$ cat src/rtl/eth_tx_frame_builder_if.sv
// Byte-wide AXI-Stream link used for the payload input and the frame output of
// eth_tx_frame_builder.
interface eth_tx_frame_builder_if #(
  parameter int DATA_WIDTH = 8
);
  // A byte moves on a rising edge where tvalid & trdy are both high; once
  // tvalid is raised the master keeps tdata/tlast stable until that edge.
  logic [DATA_WIDTH-1:0] tdata;
  logic                  tvalid;
  logic                  tlast;
  logic                  trdy;

  modport master (output tdata, output tvalid, output tlast, input trdy);
  modport slave  (input tdata, input tvalid, input tlast, output trdy);
endinterface

$ cat src/rtl/eth_tx_frame_builder.sv
// TX frame builder: emits dst/src/EtherType header followed by the payload stream.
// Optional 802.1Q tag insertion is enabled by defining ETH_TX_VLAN_TAG_EN.
module eth_tx_frame_builder #(
  parameter int DATA_WIDTH      = 8,
  parameter int FRAME_CNT_WIDTH = 16
) (
  input  logic                       i_clk,
  input  logic                       i_reset_n,
  input  logic [47:0]                i_dst_mac,
  input  logic [47:0]                i_src_mac,
  input  logic [15:0]                i_eth_type,
`ifdef ETH_TX_VLAN_TAG_EN
  input  logic [15:0]                i_vlan_tci,
`endif
  input  logic                       i_hdr_valid,
  output logic                       o_hdr_rdy,
  eth_tx_frame_builder_if.slave      s_axis,
  eth_tx_frame_builder_if.master     m_axis,
  output logic                       o_busy,
  output logic [FRAME_CNT_WIDTH-1:0] o_frame_cnt,
  output logic [1:0]                 o_dbg_state
);

`ifdef ETH_TX_VLAN_TAG_EN
  localparam int HDR_LEN = 18;
`else
  localparam int HDR_LEN = 14;
`endif
  localparam int HW = HDR_LEN * DATA_WIDTH;

  typedef enum logic [1:0] {
    IDLE    = 2'd0,
    HEADER  = 2'd1,
    PAYLOAD = 2'd2
  } state_t;

  state_t        state;
  logic [HW-1:0] hdr_sr;
  logic [HW-1:0] hdr_word;
  logic [4:0]    idx;
  logic          load_en;

  always_comb begin
`ifdef ETH_TX_VLAN_TAG_EN
    hdr_word = {i_dst_mac, i_src_mac, 16'h8100, i_vlan_tci, i_eth_type};
`else
    hdr_word = {i_dst_mac, i_src_mac, i_eth_type};
`endif
  end

  assign load_en     = !m_axis.tvalid || m_axis.trdy;
  assign s_axis.trdy = (state == PAYLOAD) && load_en;
  assign o_hdr_rdy   = (state == IDLE);
  assign o_busy      = (state != IDLE);
  assign o_dbg_state = state;

  always_ff @(posedge i_clk or negedge i_reset_n) begin
    if (!i_reset_n) begin
      state         <= IDLE;
      hdr_sr        <= '0;
      idx           <= '0;
      m_axis.tdata  <= '0;
      m_axis.tvalid <= 1'b0;
      m_axis.tlast  <= 1'b0;
      o_frame_cnt   <= '0;
    end else begin
      if (m_axis.tvalid && m_axis.trdy && m_axis.tlast)
        o_frame_cnt <= o_frame_cnt + FRAME_CNT_WIDTH'(1);

      case (state)
        IDLE: begin
          if (load_en) begin
            m_axis.tvalid <= 1'b0;
            m_axis.tlast  <= 1'b0;
          end
          if (i_hdr_valid) begin
            state <= HEADER;
            // Loading byte 0 straight from the inputs gives first-beat latency
            // of one cycle and zero-gap back-to-back frames.
            if (load_en) begin
              m_axis.tdata  <= hdr_word[HW-1 -: DATA_WIDTH];
              m_axis.tvalid <= 1'b1;
              m_axis.tlast  <= 1'b0;
              hdr_sr        <= hdr_word << DATA_WIDTH;
              idx           <= 5'd1;
            end else begin
              hdr_sr <= hdr_word;
              idx    <= 5'd0;
            end
          end
        end

        HEADER: begin
          if (load_en) begin
            m_axis.tdata  <= hdr_sr[HW-1 -: DATA_WIDTH];
            m_axis.tvalid <= 1'b1;
            m_axis.tlast  <= 1'b0;
            hdr_sr        <= hdr_sr << DATA_WIDTH;
            idx           <= idx + 5'd1;
            if (idx == 5'(HDR_LEN - 1))
              state <= PAYLOAD;
          end
        end

        PAYLOAD: begin
          if (load_en) begin
            if (s_axis.tvalid) begin
              m_axis.tdata  <= s_axis.tdata;
              m_axis.tvalid <= 1'b1;
              m_axis.tlast  <= s_axis.tlast;
              if (s_axis.tlast)
                state <= IDLE;
            end else begin
              m_axis.tvalid <= 1'b0;
              m_axis.tlast  <= 1'b0;
            end
          end
        end

        default: state <= IDLE;
      endcase
    end
  end

endmodule

$ cat src/flat_wrapper.sv
// flat-port wrapper written by rule: the top's interface ports become plain ports
module eth_tx_frame_builder_flat 
#(
  parameter int DATA_WIDTH      = 8,
  parameter int FRAME_CNT_WIDTH = 16
)
  (i_clk, i_reset_n, i_dst_mac, i_src_mac, i_eth_type, i_hdr_valid, o_hdr_rdy, o_busy, o_frame_cnt, o_dbg_state, s_axis_tdata, s_axis_tvalid, s_axis_tlast, s_axis_trdy, m_axis_tdata, m_axis_tvalid, m_axis_tlast, m_axis_trdy);
  eth_tx_frame_builder_if #(.DATA_WIDTH(DATA_WIDTH)) s_axis_i ();
  eth_tx_frame_builder_if #(.DATA_WIDTH(DATA_WIDTH)) m_axis_i ();
  input  logic i_clk;
  input  logic i_reset_n;
  input  logic [47:0] i_dst_mac;
  input  logic [47:0] i_src_mac;
  input  logic [15:0] i_eth_type;
  input  logic i_hdr_valid;
  output logic o_hdr_rdy;
  output logic o_busy;
  output logic [FRAME_CNT_WIDTH-1:0] o_frame_cnt;
  output logic [1:0] o_dbg_state;
  input wire logic [$bits(s_axis_i.tdata)-1:0] s_axis_tdata;
  input wire logic [$bits(s_axis_i.tvalid)-1:0] s_axis_tvalid;
  input wire logic [$bits(s_axis_i.tlast)-1:0] s_axis_tlast;
  output wire logic [$bits(s_axis_i.trdy)-1:0] s_axis_trdy;
  output wire logic [$bits(m_axis_i.tdata)-1:0] m_axis_tdata;
  output wire logic [$bits(m_axis_i.tvalid)-1:0] m_axis_tvalid;
  output wire logic [$bits(m_axis_i.tlast)-1:0] m_axis_tlast;
  input wire logic [$bits(m_axis_i.trdy)-1:0] m_axis_trdy;
  assign s_axis_i.tdata = s_axis_tdata;
  assign s_axis_i.tvalid = s_axis_tvalid;
  assign s_axis_i.tlast = s_axis_tlast;
  assign s_axis_trdy = s_axis_i.trdy;
  assign m_axis_tdata = m_axis_i.tdata;
  assign m_axis_tvalid = m_axis_i.tvalid;
  assign m_axis_tlast = m_axis_i.tlast;
  assign m_axis_i.trdy = m_axis_trdy;
  eth_tx_frame_builder #(.DATA_WIDTH(DATA_WIDTH), .FRAME_CNT_WIDTH(FRAME_CNT_WIDTH)) u_core (.i_clk(i_clk), .i_reset_n(i_reset_n), .i_dst_mac(i_dst_mac), .i_src_mac(i_src_mac), .i_eth_type(i_eth_type), .i_hdr_valid(i_hdr_valid), .o_hdr_rdy(o_hdr_rdy), .s_axis(s_axis_i), .m_axis(m_axis_i), .o_busy(o_busy), .o_frame_cnt(o_frame_cnt), .o_dbg_state(o_dbg_state));
endmodule
$ cat config.mk
export PLATFORM = asap7
export DESIGN_NAME = eth_tx_frame_builder_flat
export DESIGN_NICKNAME = d
export VERILOG_FILES = /design/src/rtl/eth_tx_frame_builder_if.sv /design/src/rtl/eth_tx_frame_builder.sv /design/src/flat_wrapper.sv
export SDC_FILE = /design/constraint.sdc
export NUM_CORES = 1
export LEC_CHECK = 0
export BUFFER_PORTS_ARGS = -buffer_cell BUFx4_ASAP7_75t_R
export CAP_MARGIN = 20
export CELL_PAD_IN_SITES_DETAIL_PLACEMENT = 1
export CELL_PAD_IN_SITES_GLOBAL_PLACEMENT = 1
export CORE_ASPECT_RATIO = 0.75
export CORE_UTILIZATION = 47
export CORNER = BC
export CTS_CLUSTER_SIZE = 10
export DETAILED_ROUTE_END_ITERATION = 6
export GPL_TIMING_DRIVEN = 0
export PLACE_DENSITY_LB_ADDON = 0.1
export SLEW_MARGIN = 30
export SYNTH_ARGS = -nofsm -noshare
export SYNTH_HDL_FRONTEND = slang
export SYNTH_SLANG_ARGS = --single-unit
$ cat constraint.sdc
# times in ps, capacitances in fF
create_clock -name i_clk -period 260 [get_ports i_clk]
set_input_delay 13 -clock i_clk [delete_from_list [all_inputs] [get_ports i_clk]]
set_output_delay 13 -clock i_clk [all_outputs]
set_load 10 [all_outputs]
# [Word level (Yosys, flattened, before mapping)]
# Cells that the tools add are included.
[op_classes] reduce_logical=14 eq_ne=10 addsub=2 n_mux=34
[ops] operator="two-way mux 112 bit" n=3
[ops] operator="case mux 112 bit (2 select lines)" n=1
[ops] operator="two-way mux 8 bit" n=5
[ops] operator="case mux 8 bit (3 select lines)" n=1
[ops] operator="adder 16 x 1 -> 16 bit (second input constant)" n=1
[ops] operator="two-way mux 1 bit" n=12
[ops] operator="two-way mux 2 bit" n=6
[ops] operator="AND reduction 6 bit" n=2
[ops] operator="two-way mux 5 bit" n=2
[ops] operator="case mux 5 bit (2 select lines)" n=1
[ops] operator="!= test 2 x 1 -> 1 bit (second input constant)" n=4
[ops] operator="!= test 2 bit (second input constant)" n=3
[ops] operator="case mux 1 bit (3 select lines)" n=2
[ops] operator="case mux 2 bit (3 select lines)" n=1
[ops] operator="AND reduction 3 bit" n=2
[ops] operator="adder 5 x 1 -> 5 bit (second input constant)" n=1
[ops] operator="== test 5 x 4 -> 1 bit (second input constant)" n=1
[ops] operator="nonzero test 2 bit" n=2
[ops] operator="logical AND 1 bit" n=3
[ops] operator="nonzero test 3 bit" n=1
[ops] operator="== test 2 x 1 -> 1 bit (second input constant)" n=1
[ops] operator="== test 2 bit (second input constant)" n=1
[ops] operator="zero test 2 bit" n=1
[ops] operator="AND reduction 2 bit" n=1
[ops] operator="other kinds (2)" n=2
[word_totals] ff_bits=145 input_bits=126 word_cells=67 out_inout_bits=31

# [Depth between registers and ports, before layout]
# Gate-level depths: netlist of the first run.
[depth] ltp_word=6 ltp_mapped=8 depth_no_buf=4

# [Least setup slack after synthesis of the first run]
# OpenSTA, ideal clock, no wires.
[synth_timing] path_kind="reg-to-reg" startpoint="reg u_core.state[1], in the netlist u_core.o_dbg_state[1]" endpoint="reg u_core.hdr_sr[16]" period_less_slack_ps=205.4 arrival_ps=189.8 t_required_ps=244.5 stages_incl_launch_ff=8 setup_slack_ps=54.6 path_cell_list="DFFASRHQNx1 > INVx1 > OA21x2 > BUFx2 > BUFx3 > BUFx2 > AOI22x1 > AOI22x1"
[synth_between] elab_chain_cells=3
[synth_lines] element="from (decl)" line="eth_tx_frame_builder.sv:37" source="state_t state;"
[synth_lines] element="from (signal assigned)" line="eth_tx_frame_builder.sv:59" source="state <= IDLE;"
[synth_lines] element="from (signal assigned)" line="eth_tx_frame_builder.sv:77" source="state <= HEADER;"
[synth_lines] element="from (signal assigned)" line="eth_tx_frame_builder.sv:101" source="state <= PAYLOAD;"
[synth_lines] element="== test 2 x 1 -> 1 bit or zero test 2 bit (tied branches)" line="eth_tx_frame_builder.sv:70" source="case (state)"
[synth_lines] element="!= test 2 x 1 -> 1 bit (no source line), or another cell as far along"
[synth_lines] element="AND reduction 3 bit (no source line)"
[synth_lines] element="to (signal assigned)" line="eth_tx_frame_builder.sv:84" source="hdr_sr <= hdr_word << DATA_WIDTH;"
[synth_lines] element="to (signal assigned)" line="eth_tx_frame_builder.sv:87" source="hdr_sr <= hdr_word;"
[synth_lines] element="to (signal assigned)" line="eth_tx_frame_builder.sv:98" source="hdr_sr <= hdr_sr << DATA_WIDTH;"
[synth_lines] element="to (decl)" line="eth_tx_frame_builder.sv:38" source="logic [HW-1:0] hdr_sr;"
# Several ways; a longest one is shown, not always the timed one.
# A chain may end at the register's enable or synchronous reset.

# [Worst setup path after layout of the first run]
[layout_timing] startpoint="reg u_core.state[1], in the netlist u_core.o_dbg_state[1]" endpoint="reg u_core.hdr_sr[35]"
# Same word-level chain as after synthesis.

==> impl_metrics.csv, run 1 <==
group,metric,value,unit
sta,grt_setup_unrepaired,"true",
critical_path,cp_max_fo,10,
yosys,ys_types,29,
critical_path,end_kind,"flip-flop",
final_layout,nets,1561,
clock_network,root_buffer,"BUFx4",
worst_hold_path,hp-start,"i_dst_mac[17]",
drt,wl_m3,2.49,mm
sta,fmax,3.83,GHz
critical_path,cp.required,308,ps
final_layout,diodes,0,
sta,skew,4.46,ps
floorplanning,die_x,20.5,µm
placement,portBuffers,156,
floorplanning,die_h,15.8,µm
power_and_ir_drop,leakagePower,108,nW
critical_path,r2r-end,"u_core.hdr_sr[35]",
sta,setup_violations,1,
yosys,synthCells,721,
critical_path,max_stage_delay,55,ps
final_layout,drive_gt1_share,56.6,%
final_layout,final_cell_mix,"458 x BUFx2, 208 x AOI22x1, 156 x BUFx4",
final_layout,synthToLayoutAreaGrowth,49.9,%
global_routing,first_global_vias,10000,
clock_network,worst_setup_hold_path_clk_slew,15,ps
drt,wl_m4,658,µm
yosys,avgSynthCellArea,0.167,µm²
critical_path,r2r_slack,-0.9,ps
flow_run,drv_cap,0,
critical_path,path_common_cell,"BUFx2",
yosys,ys_seq_elements,145,
clock_network,cts_buffers,17,
power_and_ir_drop,ir_drop,10.2,mV
critical_path,worst_r2r_path_depth,9,
worst_hold_path,hold_depth,6,
drt,wl_per_cell,3.08,µm
floorplanning,initial_core_util,48.3,%
sta,report.final.hold_viol_count,0,
critical_path,cp_num_buf_inv,6,
yosys,synth_area,120,µm²
placement,placed_area,146,µm²
final_layout,final_util,72.4,%
clock_network,cts_buffer_depth,2,
drt,num_vias,12300,
placement,routabilityCongestion,0.595,
final_layout,regArea,55.0,µm²
sta,relSlewSlack,38.4,%
critical_path,r2r_start,"u_core.o_dbg_state[1]",
placement,hpwl,2.31,mm
critical_path,start_kind,"flip-flop",
global_routing,grt-ovfl-total,0,
floorplanning,coreArea,249,µm²
drt,ant_nets,0,
worst_hold_path,whs_endpoint,"u_core.hdr_sr[81]",
sta,min_period,261,ps
final_layout,multi_input_area,57.6,µm²
global_routing,grt_use_total,13.8,%
status,violations,"setup timing",
clock_network,htree_levels,4,
critical_path,path_class,"reg2reg",
floorplanning,num_io_pins,157,
critical_path,crit_family,"buffers and inverters",
yosys,yosysWarnings,1,
clock_network,insertion_delay,64,ps
drt,drt_iter0_drc,274,
clock_network,cts_tree,"built",
drt,dr.pass1.iters,4,
yosys,ys_seq_area_share,45.8,%
global_routing,grt_start_max_net_pins,52,
global_routing,grt_pass1_wl,5.57,mm
status,status,"finished with violations",
final_layout,fill_cells,1991,
power_and_ir_drop,p_per_area,30200,mW/mm²
sta,slew_viol_final,0,
critical_path,critPathArrivalTime,309,ps
floorplanning,dieArea,324,µm²
sta,max_slew.worst_pin.slew,197,ps
drt,wirelength,4.77,mm
sta,worst_slack,-0.898,ps
clock_network,cts_num_sinks,145,
final_layout,final_area,180,µm²
drt,viasPerCell,7.95,
worst_hold_path,hp-class,"in2reg",
sta,fin_crit_sh,100,%
drt,remaining_drc_errors,0,
floorplanning,fp-row-count,50,
critical_path,cp_cell_sequence,"INVx2 -> OA21x2 -> BUFx2 -> BUFx3 -> BUFx2 -> AOI22x1 -> BUFx2 -> AOI22x1 -> BUFx2",
drt,m2Wirelength,1.45,mm
final_layout,mostFrequentLayoutCell,"BUFx2",
critical_path,cpMaxStageDelayCell,"DFFASRHQNx1",
## routing by layer
| layer | GRT usage, % | up-vias | share of wire (%) |
|---|---|---|---|
| M7 | 0 | - | 0 |
| M6 | 0 | 0 | 0 |
| M5 | 2.98 | 0 | 3.6 |
| M4 | 4.18 | 173 | 14 |
| M3 | 28.2 | 1409 | 52 |
| M2 | 32.2 | 6715 | 30 |
| M1 | - | 4009 | - |
## Yosys cell counts (all sizes together)
master,number,share of area [%]
AOI21,2,0.19
OA21,116,9.9
DFFASRHQN,145,46
OAI21,6,0.58
OR2,4,0.29
OR4,5,0.43
AND5,1,0.097
OR3,19,1.4
TIEHI,1,0.036
OA211,3,0.29
NOR3,1,0.13
AND4,2,0.17
XNOR2,13,1.8
AOI22,208,25
OR5,5,0.49
BUF,74,4.6
AO21,7,0.51
AOI211,1,0.15
AO221,8,0.97
AND2,21,1.5
AO32,8,0.78
NOR2,12,0.87
AND3,4,0.29
NAND2,2,0.15
INV,44,1.6
AO211,9,1.7
## final cells by class
cell class              count  area share [%]
inverters                  44            1.08
clock inverters             9           0.583
tie cells                 145            3.52
repair buffers            551            25.1
plain buffers              74            3.09
flip-flops and latches    145            30.5
clock buffers              23            2.44
multi-input cells         457            32.0
well taps                 100            1.62
## sequential cells by signal (all words and copies together), names as in the netlist
register and flops:
u_core.m_axis.tdata 8, u_core.o_frame_cnt 16, u_core.o_dbg_state 2, u_core.m_axis.tvalid 1
u_core.hdr_sr 112, u_core.m_axis.tlast 1, u_core.idx 5
## power by group
part           internal (mW)  leakage (nW)  switching [mW]
logic                   1.40          85.9            1.52
clock network          0.490          4.78           0.390
registers               1.33          17.6           0.309
## per-stage QoR
stage          worst slack, ps  power [mW]  std cells  TNS [ps]  hold WS [ps]
3_3_place_gp              30.9        3.86       1121         0          36.0
3_5_place_dp              29.7        3.88       1123         0          23.8
4_1_cts                  0.861        5.04       1389         0         -30.1
2_1_floorplan             54.6        3.48        865         0         -3.90
6_report                -0.898        5.44       1548    -0.898          5.84
5_1_grt                  -3.10        5.52       1548     -10.9          4.03
## worst min-delay path, stage by stage
cell,delay [ps]
BUFx2,11
BUFx4,18
AOI22x1,8
BUFx2,13
AOI22x1,7
BUFx2,14
## kinds of logic (layout without fill, tap and decap cells)
kind of cell,after synthesis,after routing,synth area share (%)
AOI/OAI and AO/OA,368,368,40.3
other,1,145,0.0364
buffers and inverters,118,701,6.23
xor gates and xnor gates,13,13,1.79
DFF,145,145,45.8
and+or+nand+nor,76,76,5.83
## worst max-delay path by stage
stage	startpoint	to	slack [ps]	cells past startpoint
after floorplan	u_core.o_dbg_state[1]	u_core.hdr_sr[16]	55	7
after global placement	u_core.o_dbg_state[1]	u_core.hdr_sr[37]	31	7
after detailed placement	u_core.o_dbg_state[1]	u_core.hdr_sr[63]	30	7
after CTS	u_core.o_dbg_state[1]	u_core.hdr_sr[37]	0.9	9
after global routing	u_core.o_dbg_state[1]	u_core.hdr_sr[35]	-3	9
final	u_core.o_dbg_state[1]	u_core.hdr_sr[35]	-0.9	9
## repair_timing
item | CTS | global route
endpoints found under the hold margin | 178 | 79
hold buffers | 234 | 158
setup buffers | 0 | 1
setup endpoints to repair | 0 | 16
gates resized for setup | 0 | 2
No activity file was read; power rests on OpenSTA's default activity.
==> run 2: changes to the inputs <==
CELL_PAD_IN_SITES_DETAIL_PLACEMENT = 0   (was 1)
CORE_UTILIZATION = 49   (was 47)
clock period = 310 ps   (was 260 ps; I/O delays follow)
==> run 2 against run 1 <==
  * The flow now finishes without violations
  * Hold slack got worse by 5.6 ps
  * Utilization increased by 2.9 points
  * Total power decreased by 19%
  * Sequential share of layout area up 0.064 points
  * Via count shrank 11%
  * Critical path depth is the same
  * Wire length is 32% lower
  * Final area shrank 0.21%
  * Clock power fell by 18%
  * Die area decreased by 3.6%
  * Critical path type unchanged
==> impl_metrics.csv, run 2 (synthesized netlist as in run 1, its figures left out) <==
group,metric,value,unit
drt,highest_layer,"M5",
critical_path,cp_max_fo,10,
floorplanning,num_io_pins,157,
sta,holdWs,0.196,ps
critical_path,end_kind,"flip-flop",
placement,routabilityCongestion,0.601,
sta,min_period,262,ps
floorplanning,fp-row-count,49,
flow_run,drv_cap,0,
clock_network,cts_buffer_depth,2,
clock_network,postCtsSetupBuffers,0,
final_layout,final_cell_mix,"453 x BUFx2, 208 x AOI22x1, 156 x BUFx4",
final_layout,mostFrequentLayoutCell,"BUFx2",
critical_path,critPathArrivalTime,310,ps
clock_network,cts_num_sinks,145,
critical_path,path_class,"reg2reg",
floorplanning,initial_core_util,50.3,%
status,status,"complete, no violations",
final_layout,fill_cells,1163,
drt,remaining_drc_errors,0,
drt,m2Wirelength,1.21,mm
sta,setup_tns,0,ps
drt,wirelength,3.24,mm
drt,dr.pass1.iters,4,
placement,hpwl,2.18,mm
drt,viasPerCell,7.14,
floorplanning,dieArea,312,µm²
final_layout,diodes,0,
sta,max_slew.worst_pin.slew,190,ps
critical_path,cp.required,358,ps
sta,worst_slack,47.8,ps
placement,portBuffers,156,
final_layout,drive_gt1_share,56.4,%
drt,wl_m3,1.52,mm
clock_network,htree_levels,4,
global_routing,grt_use_total,11.9,%
power_and_ir_drop,fin_total_pwr,4.39,mW
power_and_ir_drop,leakagePower,108,nW
drt,wl_per_cell,2.11,µm
clock_network,insertion_delay,64,ps
final_layout,regMostFlops,"u_core.hdr_sr",
sta,fmax,3.81,GHz
floorplanning,die_x,20.1,µm
worst_hold_path,hp-class,"in2reg",
global_routing,grt_pass1_wl,4.81,mm
drt,num_vias,11000,
final_layout,reg_top3,"u_core.hdr_sr x112, u_core.o_frame_cnt x16, u_core.m_axis.tdata x8",
global_routing,grt-ovfl-total,0,
placement,place_ws,81.4,ps
floorplanning,coreArea,239,µm²
power_and_ir_drop,ir_drop,6.99,mV
clock_network,root_buffer,"BUFx4",
power_and_ir_drop,p_per_area,24400,mW/mm²
sta,relSlewSlack,40.7,%
final_layout,multi_input_area,57.6,µm²
sta,setup_violations,0,
clock_network,cts_buffers,17,
global_routing,first_global_vias,9425,
clock_network,worst_setup_hold_path_clk_slew,12,ps
clock_network,cts_tree,"built",
final_layout,regArea,55.0,µm²
final_layout,final_cells,1540,
final_layout,synthToLayoutAreaGrowth,49.6,%
sta,report.final.hold_viol_count,0,
drt,drt_iter0_drc,240,
sta,fin_crit_sh,84.6,%
placement,dpl.cell_count,1122,
critical_path,start_kind,"flip-flop",
global_routing,grt_start_max_net_pins,55,
sta,slew_viol_final,0,
sta,skew,4.16,ps
clock_network,cts_resized,0,
sta,grt_setup_unrepaired,"false",
final_layout,nets,1557,
drt,wl_m4,386,µm
final_layout,largest_reg_flops,112,
drt,ant_nets,0,
floorplanning,die_h,15.6,µm
-- run 2: final cells by class --
cell class                 instances  share of cell area (%)
multi-input combinational        457                    32.1
sequential                       145                    30.6
timing repair buffer             547                    25.2
tie                              145                    3.53
buffer                            74                    3.09
clock buffer                      23                    2.59
tap                               98                    1.59
inverter                          44                    1.07
clock inverter                     7                   0.308
-- run 2: repair_timing --
| item | CTS | global route |
|---|---|---|
| setup endpoints to repair | 0 | 0 |
| endpoints found under the hold margin | 264 | 78 |
| hold buffers | 232 | 156 |
-- run 2: critical path: stages (launching register included) --
cell and delay (ps):
DFFASRHQNx1 54, INVx1 31, OA21x2 24, BUFx2 19, BUFx3 24, BUFx2 35, AOI22x1 12, BUFx2 17
AOI22x1 10, BUFx2 16
-- run 2: where the power goes --
| part | internal (mW) | total (mW) | switching (mW) |
|---|---|---|---|
| clock network | 0.431 | 0.723 | 0.291 |
| registers | 1.11 | 1.34 | 0.228 |
| logic | 1.17 | 2.32 | 1.15 |
| total | 2.72 | 4.39 | 1.67 |
-- run 2: metal layers --
metal  track usage, %  vias up
M7                  0        -
M6                  0        0
M5               3.85        0
M4               3.07      108
M3               21.6      866
M2               30.5     6028
M1                  -     3997
-- run 2: through the flow --
step	instance area (µm²)	util (%)
2_1_floorplan	126	-
3_5_place_dp	146	61.2
3_3_place_gp	145	60.8
4_1_cts	168	70.5
5_1_grt	180	75.3
6_report	180	75.3
-- run 2: path summary, 6_finish.rpt --
kind / cells past startpoint / start / endpoint / slack [ps]
setup / recovery: 9 / u_core.o_dbg_state[1] / u_core.hdr_sr[39] / 48
min in group asynchronous: 6 / i_reset_n / u_core.hdr_sr[99] / 9
hold reg to reg: 1 / u_core.hdr_sr[90] / u_core.hdr_sr[90] / 38
hold / removal: 5 / i_dst_mac[4] / u_core.hdr_sr[68] / 0.2
setup reg to reg: 9 / u_core.o_dbg_state[1] / u_core.hdr_sr[39] / 48
max in group asynchronous: 6 / i_reset_n / u_core.hdr_sr[55] / 216
==> run 3: changes to the inputs <==
ABC_AREA = 1   (was not set)
CORE_UTILIZATION = 48   (was 49)
clock period = 270 ps   (was 310 ps; I/O delays follow)
==> run 3 against run 2 <==
  * Clock power increased by 8.7%
  * Critical path type unchanged
  * Total power increased by 52%
  * Die area increased by 14%
  * Sequential share of layout area decreased by 2.9 points
  * Via count increased by 8.5%
  * Largest power group unchanged
  * Non-clock buffer count increased by 37
  * Final area increased by 10%
  * Sequential cell count unchanged
  * Register-to-register slack got worse by 28 ps
  * Synthesized area increased by 13%
  * Clock-buffer cell count decreased by 4
  * Critical path depth unchanged
==> impl_metrics.csv, run 3 <==
group,metric,value,unit
yosys,ys_top_cells_by_area,"DFFASRHQNx1 40%, AOI22x1 11%, AOI21x1 11%",
drt,wl_per_cell,2.04,µm
yosys,yosysMostFrequentCell,"DFFASRHQNx1",
yosys,async_flop_share,100,%
floorplanning,die_x,21.4,µm
yosys,yosys_most_used_dff,"DFFASRHQNx1",
yosys,synthCells,884,
global_routing,grt_start_max_net_pins,65,
sta,skew,5.33,ps
drt,dr.pass1.iters,4,
clock_network,root_buffer,"BUFx4",
drt,ant_nets,0,
global_routing,grt_pass1_wl,5.47,mm
sta,report.final.hold_viol_count,0,
sta,setup_tns,0,ps
drt,remaining_drc_errors,0,
global_routing,grt_use_total,11.9,%
flow_run,drv_cap,0,
sta,grt_setup_unrepaired,"false",
sta,min_period,250,ps
placement,hpwl,2.50,mm
final_layout,largest_reg_flops,112,
yosys,avgSynthCellArea,0.154,µm²
final_layout,final_cells,1750,
floorplanning,coreArea,277,µm²
floorplanning,initial_core_util,49.1,%
floorplanning,dieArea,356,µm²
final_layout,diodes,0,
sta,setup_violations,0,
yosys,synth_xor_area_share,1.06,%
floorplanning,die_h,16.6,µm
drt,num_vias,11900,
placement,routabilityCongestion,0.561,
worst_hold_path,hp-class,"in2reg",
sta,fin_crit_sh,92.6,%
sta,max_slew.worst_pin.slew,97.4,ps
yosys,yosys-top-cells-count,"145 x DFFASRHQNx1, 124 x AOI21x1, 104 x AND2x2, 104 x AOI22x1, 96 x OA22x2",
critical_path,cp_max_fo,10,
critical_path,cp_num_buf_inv,5,
final_layout,regMostFlops,"u_core.hdr_sr",
drt,wirelength,3.58,mm
drt,drt_iter0_drc,255,
clock_network,insertion_delay,65,ps
final_layout,nets,1757,
final_layout,fill_cells,1509,
sta,fmax,4.00,GHz
clock_network,cts_buffers,17,
yosys,ys_seq_elements,145,
yosys,ys_seq_area_share,40.4,%
drt,wl_m3,1.65,mm
yosys,yosysTopAreaCellShare,40.4,%
clock_network,cts_tree,"built",
critical_path,cpMaxStageDelayCell,"DFFASRHQNx1",
global_routing,first_global_vias,10600,
critical_path,end_kind,"flip-flop",
clock_network,htree_levels,4,
critical_path,max_stage_delay,56,ps
final_layout,final_cell_mix,"483 x BUFx2, 156 x BUFx4, 145 x DFFASRHQNx1, 145 x TIEHIx1, 124 x AOI21x1",
yosys,yosysWarnings,1,
final_layout,reg_top3,"u_core.hdr_sr x112, u_core.o_frame_cnt x16, u_core.m_axis.tdata x8",
status,status,"complete, no violations",
yosys,synth_compound_area_share,36.4,%
placement,portBuffers,156,
critical_path,cp_cell_sequence,"NOR2x2 -> INVx2 -> NOR2x1 -> BUFx4f -> BUFx3 -> AOI22x1 -> BUFx2 -> AOI21x1 -> BUFx2",
drt,wl_m4,361,µm
power_and_ir_drop,ir_drop,9.53,mV
power_and_ir_drop,p_per_area,33700,mW/mm²
sta,relSlewSlack,69.6,%
drt,highest_layer,"M5",
final_layout,drive_gt1_share,56.8,%
clock_network,worst_setup_hold_path_clk_slew,17,ps
drt,m2Wirelength,1.44,mm
sta,slew_viol_final,0,
power_and_ir_drop,leakagePower,108,nW
drt,viasPerCell,6.82,
critical_path,cp.required,319,ps
critical_path,path_common_cell,"BUFx2",
floorplanning,fp-row-count,53,
yosys,ys_types,32,
floorplanning,num_io_pins,157,
yosys,synth_area_leader_cell,"DFFASRHQNx1",
yosys,synth-simple-area-share,15.7,%
critical_path,crit_family,"buffers and inverters",
yosys,synth-adder-area-share,0,%
critical_path,path_class,"reg2reg",
yosys,synth_area,136,µm²
yosys,synth_comb_area_leader,"compound AO/OA/AOI/OAI gates",
final_layout,mostFrequentLayoutCell,"BUFx2",
placement,dpl.cell_count,1292,
clock_network,cts_buffer_depth,2,
critical_path,start_kind,"flip-flop",
critical_path,critPathArrivalTime,299,ps
clock_network,cts_num_sinks,145,
final_layout,synthToLayoutAreaGrowth,45.5,%
global_routing,grt-ovfl-total,0,
[run 3: cell types whose count changed in the layout (fill, tap and decap cells not counted), moves of 35 or more]
cell	before	now
OA21x2	116	1
NOR2x1	12	47
AND2x2	21	104
AOI21x1	2	124
OA22x2	0	96
AOI22x1	208	104
[run 3: final timing paths]
| kind | startpoint | endpoint | slack [ps] | cells past startpoint |
|---|---|---|---|---|
| setup / recovery | u_core.m_axis.tvalid | u_core.hdr_sr[41] | 20 | 9 |
| hold / removal | i_dst_mac[0] | u_core.hdr_sr[72] | 2 | 6 |
| setup reg to reg | u_core.m_axis.tvalid | u_core.hdr_sr[41] | 20 | 9 |
| hold reg to reg | u_core.idx[0] | u_core.idx[0] | 43 | 1 |
| max in group asynchronous | i_reset_n | u_core.o_frame_cnt[15] | 152 | 7 |
| min in group asynchronous | i_reset_n | u_core.hdr_sr[81] | 3 | 5 |
[run 3: area by class of cell]
type                    count  area, µm²  share of cell area (%)
plain buffers              74       6.11                    3.08
tie cells                 145       6.34                    3.20
flip-flops and latches    145       55.0                    27.8
clock buffers              19       3.72                    1.88
clock inverters            13       1.21                   0.611
inverters                  59       2.70                    1.36
multi-input cells         605       72.3                    36.5
well taps                 106       3.09                    1.56
repair buffers            584       47.6                    24.0
[run 3: power by group]
| group | switching [mW] | total (mW) | internal, mW | leakage, nW |
|---|---|---|---|---|
| clock network | 0.371 | 0.786 | 0.415 | 4.44 |
| logic | 2.18 | 4.26 | 2.09 | 86.3 |
| registers | 0.240 | 1.63 | 1.39 | 17.3 |
[run 3: cells by family (layout without fill, tap and decap cells)]
kind of cell | Yosys count | count (layout)
AO/OA/AOI/OAI | 373 | 373
XOR/XNOR | 9 | 9
buffers and inverters | 133 | 749
flip-flops | 145 | 145
other | 1 | 145
AND/OR/NAND/NOR | 223 | 223
[run 3: per-layer routing]
metal | global-route usage, % | vias to the layer above
M5 | 3.07 | 0
M6 | 0 | 0
M7 | 0 | -
M4 | 3.21 | 123
M1 | - | 4493
M3 | 21.4 | 754
M2 | 30.9 | 6565
[run 3: what timing repair did]
| item | in CTS | in global routing |
|---|---|---|
| endpoints found under the hold margin | 208 | 72 |
| hold buffers | 268 | 158 |
| setup buffers | 0 | 0 |
| resized for setup | 0 | 0 |
[run 3: through the flow]
stage | hold slack, ps | util, % | setup slack [ps] | power (mW) | cell area (µm²)
finish | 1.63 | 71.4 | 20.1 | 6.68 | 198
global route | 0.0470 | 71.4 | 12.8 | 6.89 | 198
CTS | -31.3 | 67.2 | 26.2 | 6.42 | 187
detailed placement | 18.6 | 58.4 | 51.9 | 5.21 | 162
global placement | 34.1 | 58.2 | 53.6 | 5.19 | 161
floorplan | -3.40 | - | 72.2 | 4.66 | 142
[run 3: tightest hold or removal path, cell delays in order]
cell and delay, ps:
BUFx2 10, BUFx4 18, AOI22x1 7, BUFx2 12, AOI21x1 6, BUFx2 12
